File: src/rtl/rom_dl_ctrl.sv
// ROM download controller: accepts HPS download bytes, steers each one to the
// CPU, GFX or PROM region as a single-cycle write strobe, counts accepted bytes,
// flags short downloads and holds the game core in reset around a download.
//
// Ports:
//   clk_sys      system clock, all state on its rising edge
//   I_RESET_N    asynchronous active-low reset
//   dn_download  download active level
//   dn_addr      download byte address (16 bits)
//   dn_data      download byte
//   dn_wr        download write strobe (level, one write per rising edge)
//   sw_reset     OSD/button reset request
//   core_reset   active-high reset to the game core
//   cpu_we       one-cycle write strobe, region 0x0000-0x3FFF
//   gfx_we       one-cycle write strobe, region 0x4000-0x4FFF
//   prom_we      one-cycle write strobe, region 0x5000-0x501F
//   wr_addr      region-relative write address (14 bits)
//   wr_data      write data
//   dl_busy      high while in LOAD
//   dl_error     sticky short-download flag
//   byte_count   accepted writes in the current or last download (17 bits)
module rom_dl_ctrl #(
  parameter int unsigned HOLD_CYC  = 16,
  parameter int unsigned EXP_BYTES = 20512
) (
  input  logic        clk_sys,
  input  logic        I_RESET_N,
  input  logic        dn_download,
  input  logic [15:0] dn_addr,
  input  logic [7:0]  dn_data,
  input  logic        dn_wr,
  input  logic        sw_reset,
  output logic        core_reset,
  output logic        cpu_we,
  output logic        gfx_we,
  output logic        prom_we,
  output logic [13:0] wr_addr,
  output logic [7:0]  wr_data,
  output logic        dl_busy,
  output logic        dl_error,
  output logic [16:0] byte_count
);

  localparam int unsigned CNT_W = 17;
  localparam int unsigned HCW   = (HOLD_CYC > 1) ? $clog2(HOLD_CYC) : 1;

  typedef enum logic [1:0] {
    ST_IDLE,
    ST_LOAD,
    ST_HOLD,
    ST_RUN
  } state_e;

  state_e             state_q;
  logic [HCW-1:0]     hold_cnt_q;
  logic               dl_q;
  logic               wr_q;
  logic               arm_q;
  logic               core_reset_q;
  logic               cpu_we_q;
  logic               gfx_we_q;
  logic               prom_we_q;
  logic [13:0]        wr_addr_q;
  logic [7:0]         wr_data_q;
  logic               dl_busy_q;
  logic               dl_error_q;
  logic [CNT_W-1:0]   byte_count_q;

  logic               dl_rise_c;
  logic               dl_fall_c;
  logic               wr_rise_c;
  logic               accept_c;
  logic [CNT_W-1:0]   cnt_inc_c;
  logic [CNT_W-1:0]   cnt_new_c;
  logic               short_c;
  logic               hold_done_c;
  logic               reg_cpu_c;
  logic               reg_gfx_c;
  logic               reg_prom_c;
  logic [13:0]        addr_c;

  // arm_q blocks a "rise" right after reset while dn_download is already high:
  // a download must be seen low before a new one can start.
  assign dl_rise_c   = dn_download & ~dl_q & arm_q;
  assign dl_fall_c   = ~dn_download & dl_q;
  assign wr_rise_c   = dn_wr & ~wr_q;
  assign accept_c    = (state_q == ST_LOAD) & wr_rise_c;
  assign cnt_inc_c   = (byte_count_q == '1) ? byte_count_q : byte_count_q + CNT_W'(1);
  // Final count includes a write sampled together with the download falling edge.
  assign cnt_new_c   = accept_c ? cnt_inc_c : byte_count_q;
  assign short_c     = 32'(cnt_new_c) < EXP_BYTES;
  assign hold_done_c = (32'(hold_cnt_q) + 32'd1) >= HOLD_CYC;

  // Region decode and region-relative address.
  always_comb begin
    reg_cpu_c  = 1'b0;
    reg_gfx_c  = 1'b0;
    reg_prom_c = 1'b0;
    addr_c     = dn_addr[13:0];
    if (dn_addr[15:14] == 2'b00) begin
      reg_cpu_c = 1'b1;
    end else if (dn_addr[15:12] == 4'h4) begin
      reg_gfx_c = 1'b1;
      addr_c    = {2'b00, dn_addr[11:0]};
    end else if (dn_addr[15:5] == 11'h280) begin
      reg_prom_c = 1'b1;
      addr_c     = {9'b0, dn_addr[4:0]};
    end
  end

  // Control FSM with registered outputs.
  always_ff @(posedge clk_sys or negedge I_RESET_N) begin
    if (!I_RESET_N) begin
      state_q      <= ST_IDLE;
      hold_cnt_q   <= '0;
      dl_q         <= 1'b0;
      wr_q         <= 1'b0;
      arm_q        <= 1'b0;
      core_reset_q <= 1'b1;
      cpu_we_q     <= 1'b0;
      gfx_we_q     <= 1'b0;
      prom_we_q    <= 1'b0;
      wr_addr_q    <= '0;
      wr_data_q    <= '0;
      dl_busy_q    <= 1'b0;
      dl_error_q   <= 1'b0;
      byte_count_q <= '0;
    end else begin
      dl_q      <= dn_download;
      wr_q      <= dn_wr;
      cpu_we_q  <= 1'b0;
      gfx_we_q  <= 1'b0;
      prom_we_q <= 1'b0;
      if (!dn_download) begin
        arm_q <= 1'b1;
      end

      if (accept_c) begin
        cpu_we_q     <= reg_cpu_c;
        gfx_we_q     <= reg_gfx_c;
        prom_we_q    <= reg_prom_c;
        wr_addr_q    <= addr_c;
        wr_data_q    <= dn_data;
        byte_count_q <= cnt_inc_c;
      end

      case (state_q)
        ST_IDLE: begin
          if (dl_rise_c) begin
            state_q      <= ST_LOAD;
            dl_busy_q    <= 1'b1;
            byte_count_q <= '0;
            dl_error_q   <= 1'b0;
          end
        end
        ST_LOAD: begin
          if (dl_fall_c) begin
            state_q    <= ST_HOLD;
            hold_cnt_q <= '0;
            dl_busy_q  <= 1'b0;
            dl_error_q <= short_c;
          end
        end
        ST_HOLD: begin
          if (sw_reset) begin
            hold_cnt_q <= '0;
          end else if (hold_done_c) begin
            state_q      <= ST_RUN;
            hold_cnt_q   <= '0;
            core_reset_q <= 1'b0;
          end else begin
            hold_cnt_q <= hold_cnt_q + HCW'(1);
          end
        end
        ST_RUN: begin
          if (dl_rise_c) begin
            state_q      <= ST_LOAD;
            core_reset_q <= 1'b1;
            dl_busy_q    <= 1'b1;
            byte_count_q <= '0;
            dl_error_q   <= 1'b0;
          end else if (sw_reset) begin
            state_q      <= ST_HOLD;
            hold_cnt_q   <= '0;
            core_reset_q <= 1'b1;
          end
        end
        default: state_q <= ST_IDLE;
      endcase
    end
  end

  assign core_reset = core_reset_q;
  assign cpu_we     = cpu_we_q;
  assign gfx_we     = gfx_we_q;
  assign prom_we    = prom_we_q;
  assign wr_addr    = wr_addr_q;
  assign wr_data    = wr_data_q;
  assign dl_busy    = dl_busy_q;
  assign dl_error   = dl_error_q;
  assign byte_count = byte_count_q;

endmodule

File: config.mk
export PLATFORM = asap7
export DESIGN_NAME = rom_dl_ctrl
export DESIGN_NICKNAME = d
export VERILOG_FILES = /design/src/rtl/rom_dl_ctrl.sv
export SDC_FILE = /design/constraint.sdc
export NUM_CORES = 1
export LEC_CHECK = 0
export BUFFER_PORTS_ARGS = -buffer_cell BUFx2_ASAP7_75t_R
export CAP_MARGIN = 30
export CORE_MARGIN = 1.5
export CORE_UTILIZATION = 32
export CORNER = TC
export CTS_CLUSTER_DIAMETER = 25
export CTS_CLUSTER_SIZE = 20
export DETAILED_ROUTE_END_ITERATION = 8
export PLACE_DENSITY_LB_ADDON = 0.25
export SYNTH_ARGS = -nofsm -noshare
export SYNTH_HDL_FRONTEND = slang
export SYNTH_SLANG_ARGS = --single-unit
File: constraint.sdc
# times in ps, capacitances in fF
create_clock -name clk_sys -period 360 [get_ports clk_sys]
set_input_delay 72 -clock clk_sys [delete_from_list [all_inputs] [get_ports clk_sys]]
set_output_delay 72 -clock clk_sys [all_outputs]
set_load 1 [all_outputs]
After elaboration in Yosys (flattened, before gate mapping)
Index checks and enable logic that the tools add are counted.
- register bits after elaboration: 54
- input bits: 29
- output and inout port bits: 45
- word-level logic and storage cells: 91
- add/sub/neg operators: 3
- $lt $le $gt $ge: 2
- equality and inequality tests: 14
- mux-type cells: 40
- bitwise operators: 8
- reductions and logical operators: 10
- operator list (kind ; count):
    $mux W17 ; 4
    $mux W14 ; 3
    $mux W4 ; 5
    $add A17 B1 Y17 const B ; 1
    $eq A17 B17 Y1 const B ; 1
    $lt A17 B15 Y1 const B ; 1
    $mux W1 ; 17
    $mux W2 ; 6
    $ne A2 B2 Y1 const B ; 6
    $pmux W4 S3 ; 1
    $eq A11 B10 Y1 const B ; 1
    $pmux W2 S4 ; 1
    $reduce_and A4 Y1 ; 2
    $pmux W1 S2 ; 3
    $add A4 B1 Y5 const B ; 1
    $and A1 B1 Y1 ; 5
    $ge A5 B5 Y1 const B ; 1
    $reduce_and A5 Y1 ; 1
    $add A4 B1 Y4 const B ; 1
    $eq A2 B2 Y1 const B ; 2
    $eq A4 B3 Y1 const B ; 1
    $logic_not A2 Y1 ; 2
    $reduce_bool A2 Y1 ; 2
    $ne A3 B3 Y1 const B ; 1
    6 further kinds ; 8

Logic depth before layout (Yosys ltp)
Gate-level depths: netlist (run 1).
- depth after elaboration: 7
- gate-level depth with buffers: 10
- gate-level depth less buffers: 7

Worst setup path after synthesis (run 1)
Ideal clock, no wire load.
- path type: reg2reg
- start point: reg byte_count_q[0], in the netlist byte_count[0]
- end point: reg dl_error_q, in the netlist dl_error
- library setup time: 22.5 ps
- arrival time: 370.7 ps
- required time: 337.5 ps
- path slack: -33.2 ps
- cell stages (with the launch flop): 10
- buffers on the path: 2
- period minus slack after synthesis: 393.2 ps
- path through: DFFASRHQNx1 > OR5x1 > OR5x1 > BUFx3 > OR5x1 > BUFx3 > OR4x2 > XNOR2x1 > NOR2x1 > AO32x1
- cells in the longest elaborated chain, start to end: 6
- elaborated cells between the ends (all ways): 7
- classes of those cells: 1 x add/sub; 1 x order compare; 1 x eq/ne; 4 x mux
- RTL lines (item ; RTL line ; RTL):
    start, declared ; 67 ; logic [CNT_W-1:0] byte_count_q;
    start signal, assigned ; 144 ; byte_count_q <= cnt_inc_c;
    $add A17 B1 Y17 or $eq A17 B17 Y1 (tied branches) ; 88 ; assign cnt_inc_c = (byte_count_q == '1) ? byte_count_q : byte_count_q + CNT_W'(1);
    $mux W17 ; 88 ;
    $mux W17 * ; 90 ; assign cnt_new_c = accept_c ? cnt_inc_c : byte_count_q;
    $lt A17 B15 Y1 * ; 91 ; assign short_c = 32'(cnt_new_c) < EXP_BYTES;
    $mux W1 * ; 157 ; if (dl_fall_c) begin
    $pmux W1 S2 * ; 147 ; case (state_q)
    end signal, assigned ; 161 ; dl_error_q <= short_c;
    end, declared ; 66 ; logic dl_error_q;
Mark *: on every way between the ends. The rest lies on a longest branch, timed or not. The select of a mux whose other input is x is not followed.
A chain may end at the register's enable or synchronous reset.

Worst setup path after layout (run 1)
- start point: reg byte_count_q[2], in the netlist byte_count[2]
- end point: reg dl_error_q, in the netlist dl_error
Same word-level chain as after synthesis.

==> reports/results.ini, run 1 <==
[synthesis]
netlist_instances = 281
ys_ff_latch = 54
async_reset_ff_share_pct = 100
yosys.area.top_type = DFFASRHQNx1
yosysUniqueCellTypes = 28
syn_avg_cell_area_um2 = 0.139
synth.area.top_cells = DFFASRHQNx1 52%, INVx1 6.7%, AND2x2 6.0%
yosysSeqAreaShare_pct = 52.4
ys.flop_type = DFFASRHQNx1
yosys.area.top_type_share_pct = 52.4
ys_warn_count = 1
netlist_area_um2 = 39.1

[global_routing]
overflow = 0
grt_pass1_vias = 2717
grt_max_degree = 25
busiest_layer = M2
grtUsagem4_pct = 1.72
grt_pass1_wl_um = 1330
grt_usage_pct = 5.19
grt_use_m2_pct = 12.3
m3_usage_pct = 9.71

[power]
p_leak_uw = 0.0387
peakVddDrop_uv = 5360
finalPower_uw = 561
power.density_nw_per_um2 = 11000

[cells_and_area]
antennaDiodeCount = 0
stdcell_count = 510
nets = 458
n_fill_cell = 641
drive_gt1_share_pct = 36.5
syn2layout_area_growth_pct = 31.0
fin_area_um2 = 51.2

[timing]
worst_slack_ps = 4.50
min_period_ps = 356
worst_hold_slack_ps = 12.5
rsz0062_at_grt = yes
slew_headroom_pct = 55.3
fmax_mhz = 2810
setup_viol = 0
slew_viol_final = 0
finClkSkew_ps = 4.01
period_share_pct = 98.8
hold_viol = 0
worst_pin_slew_ps = 143

[worst_setup_path]
cp.arrival_ps = 398
cp-startpoint = byte_count[2]$_DFF_PN0_
critPathRequiredTime_ps = 402
end_kind = register
worstSetupStartpointType = register
r2r_start = byte_count[2]$_DFF_PN0_
path_class = register to register
crit_fanout = 5

[routing]
route.vias.total = 2948
ant_nets = 0
route.detailed.vias_per_inst = 5.78
routed_wirelength_um = 839
wire_per_inst_um = 1.65
wl_m2_um = 361
drt_pre_antenna_iters = 4
m4_length_um = 66
drt_iter0_markers = 75
drc = 0
wl_m3_um = 369

[die]
std_cell_rows = 40
die_h_um = 14.1
ios = 74
core_area_um2 = 119
dieArea_um2 = 197
dieWidth_um = 14.1
initial_core_util_pct = 32.9

[job]
cap_violations = 0

[place]
place.gp.congestion = 0.505
hpwl_um = 652
pre_cts_ws_ps = 0.00447
placedCellCount = 502
place_area_um2 = 50.5
io_buffer_count = 73

[cts]
cts.repair.resized = 0
postCtsSetupBuffers = 0
cts_tree = built
clockRootBuffer = BUFx4
clockBufferDepth = 2
clk_latency_ps = 59
clk_pin_slew_worst_paths_ps = 29
numCtsBuffers = 5
cts_sinks = 54
cts_hold_buf = 0
h-tree-depth = 2

[worst_hold_path]
min_from = dn_wr
hp-class = primary input to register

[outcome]
outcome = complete, no violations

where the power goes:
part           switching, uW  total, uW  internal, uW
combinational            119        239           120
sequential              21.3        235           214
clock                   56.7       87.3          30.7
total                    197        561           365
cells in the mapped netlist, drive strengths merged, types with 2 or more instances:
library cell,n
NAND2,13
XNOR2,5
AND3,16
OR5,5
OR2,8
NOR2,10
AND4,2
OR3,15
OA211,5
AND2,27
DFFASRHQN,54
INV,60
AO21,23
OR4,7
OA21,7
OAI21,8
BUF,9
cell usage in the layout, fill, tap and decap left out, types with 4 or more instances in the layout:
cell         instances
AND2x2              27
DFFASRHQNx1         54
AND3x1              16
XNOR2x2              4
OA21x2               7
INVx1               60
BUFx3               24
OR4x1                6
AO21x1              23
OR5x1                5
TIEHIx1             54
OR2x2                7
BUFx2               74
OR3x1               15
NAND2x1             13
NOR2x1              10
BUFx4                5
OAI21x1              8
OA211x2              5
registers in the layout, summed over array words and instances (netlist names), 2 cells and up:
register and flops:
byte_count 17, wr_data 8, hold_cnt_q 4, state_q 2
wr_addr 14
worst paths after layout:
| kind | depth (start not counted) | endpoint | slack, ps |
|---|---|---|---|
| max reg2reg | 7 | dl_error$_DFFE_PN0P_ | 4 |
| min | 1 | wr_q$_DFF_PN0_ | 13 |
| max | 7 | dl_error$_DFFE_PN0P_ | 4 |
| min reg2reg | 1 | arm_q$_DFFE_PN0N_ | 55 |
| max in group asynchronous | 2 | dl_q$_DFF_PN0_ | 262 |
| min in group asynchronous | 1 | byte_count[1]$_DFF_PN0_ | 19 |
kinds of logic after synthesis:
family	after synthesis	share of synthesized area [%]
other	1	0.112
buffers and inverters	69	8.50
and+or+nand+nor	104	24.3
xor gates and xnor gates	5	2.09
AOI/OAI and AO/OA	48	12.6
DFF	54	52.4
through the flow:
step                utilization (%)  TNS (ps)
floorplan                         -     -30.0
global placement               42.4         0
detailed placement             42.4         0
CTS                            43.0         0
global route                   43.0     -3.50
finish                         43.0         0
cell type report:
| class | count | area [um^2] | share of cell area, % |
|---|---|---|---|
| clock buffer | 6 | 0.583 | 1.14 |
| clock inverter | 2 | 0.160 | 0.313 |
| inverter | 60 | 2.62 | 5.13 |
| multi-input combinational | 157 | 15.3 | 29.8 |
| sequential | 54 | 20.5 | 40.0 |
| tap | 80 | 2.33 | 4.56 |
| tie | 54 | 2.36 | 4.61 |
| timing repair buffer | 97 | 7.42 | 14.5 |
critical path, cell delays in order (launching register included):
cell and delay [ps]:
DFFASRHQNx1 64, OR5x1 55, OR5x1 51, OR5x1 54
OR4x2 51, XNOR2x1 26, NOR2x1 12, AO32x1 24
per-layer routing:
layer,up-vias,share of wire (%)
M6,0,0
M1,1135,-
M7,-,0
M4,43,7.9
M3,145,44
M5,0,4.9
M2,1625,43
what timing repair did:
action,in CTS,in global routing
pin swaps,1,0
endpoints found under the setup margin,1,1
endpoints found under the hold margin,0,0
Power figures use the tool's default switching activity.
==> inputs of run 2 (changes only) <==
--- a/config.mk
+++ b/config.mk
@@ -8,7 +8,7 @@
 export BUFFER_PORTS_ARGS = -buffer_cell BUFx2_ASAP7_75t_R
 export CAP_MARGIN = 30
 export CORE_MARGIN = 1.5
-export CORE_UTILIZATION = 32
+export CORE_UTILIZATION = 40
 export CORNER = TC
 export CTS_CLUSTER_DIAMETER = 25
 export CTS_CLUSTER_SIZE = 20
==> reports/results.ini, run 2 (synthesis gave the netlist of run 1 again) <==
[outcome]
outcome = complete, no violations

[cts]
clk_pin_slew_worst_paths_ps = 51
cts_sinks = 54
numCtsBuffers = 5
clockBufferDepth = 2
h-tree-depth = 2
clk_latency_ps = 60
cts_tree = built
cts.repair.resized = 0
clockRootBuffer = BUFx2

[routing]
wl_m3_um = 376
route.vias.total = 2959
routed_wirelength_um = 814
route.detailed.vias_per_inst = 5.89
ant_nets = 0
m4_length_um = 74
top_layer = M5
drt_pre_antenna_iters = 4
wl_m2_um = 335
drc = 0
drt_iter0_markers = 66
wire_per_inst_um = 1.62

[place]
io_buffer_count = 73
pre_cts_ws_ps = -23.0
place.gp.congestion = 0.554
hpwl_um = 624

[power]
finalPower_uw = 546
peakVddDrop_uv = 3530
power.density_nw_per_um2 = 10700
p_leak_uw = 0.0385

[cells_and_area]
largest_reg_flops = 17
multi_input_area_um2 = 15.3
final_common_cell = BUFx2
ff_latch_area_um2 = 20.5
most-common-layout-cells = 79 x BUFx2, 60 x INVx1, 54 x DFFASRHQNx1, 54 x TIEHIx1, 27 x AND2x2
drive_gt1_share_pct = 36.5
nets = 458
syn2layout_area_growth_pct = 30.0
antennaDiodeCount = 0
n_fill_cell = 534

[timing]
hold_viol = 0
rsz0062_at_grt = yes
setup_viol = 0
fmax_mhz = 2800
slew_viol_final = 0
min_period_ps = 358
period_share_pct = 99.4
slew_headroom_pct = 54.2
worst_slack_ps = 2.25
finClkSkew_ps = 7.81
worst_pin_slew_ps = 147

[die]
core_area_um2 = 95.5
std_cell_rows = 36
dieWidth_um = 12.9
die_h_um = 12.9
ios = 74
dieArea_um2 = 166
initial_core_util_pct = 40.9

[global_routing]
grt_pass1_wl_um = 1300
grt_max_degree = 25
grt_pass1_vias = 2762
overflow = 0
grt_usage_pct = 5.99

[worst_setup_path]
worstSetupStartpointType = register
end_kind = register
crit_fanout = 5
crit_path_frequent_cell = OR5x1
path_buf_inv = 0
path_class = register to register
cp.arrival_ps = 406
cp_cell_sequence = OR5x1 > OR5x1 > OR5x1 > OR4x2 > XNOR2x1 > NOR2x1 > AO32x1
critPathRequiredTime_ps = 408
critPathTopFamily = simple AND/OR/NAND/NOR gates
cp_slowest_stage_delay_ps = 70
crit_slowest_cell = DFFASRHQNx1

[job]
cap_violations = 0

[worst_hold_path]
hp-class = primary input to register

## run 2: changes by cell type in the layout (fill, tap and decap cells not counted)
cell	change
BUFx2	+5
BUFx4	-5
## run 2: metal layers
metal	vias to the layer above	global-route usage (%)
M6	0	0
M5	0	1.58
M2	1602	14.2
M1	1135	-
M4	41	2.17
M3	181	11.4
M7	-	0
## run 2: final timing paths
| kind | from | cells after the start | endpoint | slack [ps] |
|---|---|---|---|---|
| max in group asynchronous | I_RESET_N | 2 | wr_data[7]$_DFFE_PN0P_ | 248 |
| hold reg to reg | arm_q$_DFFE_PN0N_ | 1 | arm_q$_DFFE_PN0N_ | 54 |
| min in group asynchronous | I_RESET_N | 1 | byte_count[10]$_DFF_PN0_ | 19 |
| hold / removal | dn_wr | 1 | wr_q$_DFF_PN0_ | 6 |
| setup / recovery | byte_count[2]$_DFF_PN0_ | 7 | dl_error$_DFFE_PN0P_ | 2 |
| setup reg to reg | byte_count[2]$_DFF_PN0_ | 7 | dl_error$_DFFE_PN0P_ | 2 |
## run 2: power by group
part | switching [uW] | leakage (uW) | internal, uW
clock network | 55.6 | 0.000588 | 19.6
logic | 118 | 0.0293 | 118
registers | 21.5 | 0.00863 | 213
## run 2: cell type report
class | count | area share (%)
clock inverters | 2 | 0.316
flip-flops and latches | 54 | 40.3
tie cells | 54 | 4.65
well taps | 72 | 4.13
repair buffers | 97 | 14.6
multi-input cells | 157 | 30.0
clock buffers | 6 | 0.861
inverters | 60 | 5.16
## run 2: per-stage QoR
stage / TNS, ps / util, % / std cells / hold slack, ps / area [um^2]
final: 0 / 53.2 / 502 / 6.48 / 50.8
after global routing: -5.49 / 53.2 / 502 / 1.82 / 50.8
after CTS: -2.21 / 53.1 / 501 / 6.01 / 50.7
after detailed placement: -23.0 / 52.4 / 492 / 56.3 / 50.1
after global placement: -15.4 / 52.4 / 492 / 56.2 / 50.1
after floorplan: -30.0 / - / 334 / 45.3 / 41.4
## run 2: worst reg2reg max path, stage delays in order (launching register included)
cell         delay, ps
DFFASRHQNx1         70
OR5x1               55
OR5x1               48
OR5x1               58
OR4x2               54
XNOR2x1             27
NOR2x1              11
AO32x1              24
## run 2: repair_timing
item	in CTS	in global routing
pin swaps	2	6
setup buffers	1	1
hold buffers	0	0
endpoints found under the setup margin	3	2
==> inputs of run 3 (changes only) <==
--- a/config.mk
+++ b/config.mk
@@ -14,6 +14,7 @@
 export CTS_CLUSTER_SIZE = 20
 export DETAILED_ROUTE_END_ITERATION = 8
 export PLACE_DENSITY_LB_ADDON = 0.25
+export SETUP_SLACK_MARGIN = 10.0
 export SYNTH_ARGS = -nofsm -noshare
 export SYNTH_HDL_FRONTEND = slang
 export SYNTH_SLANG_ARGS = --single-unit
==> reports/results.ini, run 3 (synthesis gave the netlist of run 1 again) <==
[outcome]
outcome = complete, no violations

[routing]
route.detailed.vias_per_inst = 5.87
drt_iter0_markers = 129
ant_nets = 0
route.vias.total = 2956
wire_per_inst_um = 1.57
routed_wirelength_um = 792
drt_pre_antenna_iters = 4
drc = 0

[timing]
hold_viol = 0
slew_headroom_pct = 52.3
rsz0062_at_grt = yes
period_share_pct = 98.5
worst_pin_slew_ps = 153
slew_viol_final = 0
min_period_ps = 354
finClkSkew_ps = 5.98
fmax_mhz = 2820
setup_viol = 0

[power]
p_leak_uw = 0.0392
clock_power_share_pct = 13.9
power.density_nw_per_um2 = 10700
p_int_uw = 353
peakVddDrop_uv = 3380
p_switching_uw = 195
power_frac_comb_pct = 43.4
sw_frac_of_total_pct = 35.7
finalPower_uw = 548
seqPwrFrac_pct = 42.8

[cells_and_area]
final_common_cell = BUFx2
drive_gt1_share_pct = 36.8
syn2layout_area_growth_pct = 30.8
final_core_util_pct = 53.5
largest_reg_flops = 17
antennaDiodeCount = 0
most-common-layout-cells = 79 x BUFx2, 60 x INVx1, 54 x DFFASRHQNx1, 54 x TIEHIx1, 27 x AND2x2
nets = 460

[cts]
cts_sinks = 54
clockBufferDepth = 2
clk_latency_ps = 59
numCtsBuffers = 5
clk_pin_slew_worst_paths_ps = 48
clockRootBuffer = BUFx2
cts_tree = built
h-tree-depth = 2

[worst_setup_path]
critPathRequiredTime_ps = 406
worstSetupStartpointType = register
crit_fanout = 5
path_class = register to register
end_kind = register
cp.arrival_ps = 401

[global_routing]
grt_max_degree = 34
grt_pass1_wl_um = 1290
grt_usage_pct = 5.85
overflow = 0
grt_pass1_vias = 2795

[worst_hold_path]
hp-class = primary input to register

[die]
ios = 74
core_area_um2 = 95.5
initial_core_util_pct = 40.9
dieWidth_um = 12.9
std_cell_rows = 36
die_h_um = 12.9
dieArea_um2 = 166

[place]
hpwl_um = 614
place.gp.congestion = 0.539
io_buffer_count = 73

[job]
cap_violations = 0

## run 3: changes by cell type in the layout (fill, tap and decap cells not counted)
cell	previous run	this run
OR2x6	0	1
BUFx6f	0	1
BUFx3	24	25
OR2x4	1	0
## run 3: worst paths after layout
check,depth (start not counted),slack [ps],start,end
max,7,6,byte_count[2]$_DFF_PN0_,dl_error$_DFFE_PN0P_
max in group asynchronous,2,233,I_RESET_N,wr_addr[5]$_DFFE_PN0P_
min reg2reg,1,55,arm_q$_DFFE_PN0N_,arm_q$_DFFE_PN0N_
max reg2reg,7,6,byte_count[2]$_DFF_PN0_,dl_error$_DFFE_PN0P_
min,1,8,dn_wr,wr_q$_DFF_PN0_
min in group asynchronous,1,30,I_RESET_N,byte_count[16]$_DFF_PN0_
## run 3: layout make-up
class | count | area [um^2]
fill | 540 | 44.4
sequential | 54 | 20.5
multi-input combinational | 157 | 15.3
timing repair buffer | 99 | 7.65
inverter | 60 | 2.62
tie | 54 | 2.36
tap | 72 | 2.10
clock buffer | 6 | 0.437
clock inverter | 2 | 0.160
## run 3: layer usage
metal	global-route usage, %	vias to the layer above	share of wire, %	wire, um
M1	-	1139	-	-
M2	13.7	1598	42	331
M3	11.0	175	44	350
M4	2.12	44	9.2	73
M5	1.81	0	4.5	36
M6	0	0	0	0
M7	0	-	0	0
## run 3: power groups by stage
stage	Combinational (uW)	Clock [uW]	Sequential, uW
2_1_floorplan	158	0	240
3_3_place_gp	238	0	240
3_5_place_dp	240	0	241
4_1_cts	241	78.4	235
5_1_grt	253	83.3	237
6_report	238	75.9	234
## run 3: per-stage QoR
step	setup WS (ps)	instance area, um^2	std cells	setup TNS (ps)	hold WS (ps)
finish	5.55	51.1	504	0	8.47
global route	-4.87	51.1	504	-4.87	3.28
CTS	4.90	51.1	504	0	6.61
detailed placement	-0.764	50.2	493	-0.764	57.1
global placement	2.30	50.2	493	0	55.9
floorplan	-27.3	41.4	334	-30.0	45.3
## run 3: critical path: stages (launching register included)
cell	delay [ps]
DFFASRHQNx1	70
OR5x1	54
OR5x1	51
OR5x1	54
OR4x2	51
XNOR2x1	26
NOR2x1	12
AO32x1	24
## run 3: timing repair
action / CTS / global route
setup buffers: 3 / 0
pin swaps: 2 / 2
setup endpoints to repair: 2 / 2
gates resized for setup: 0 / 1
hold buffers: 0 / 0
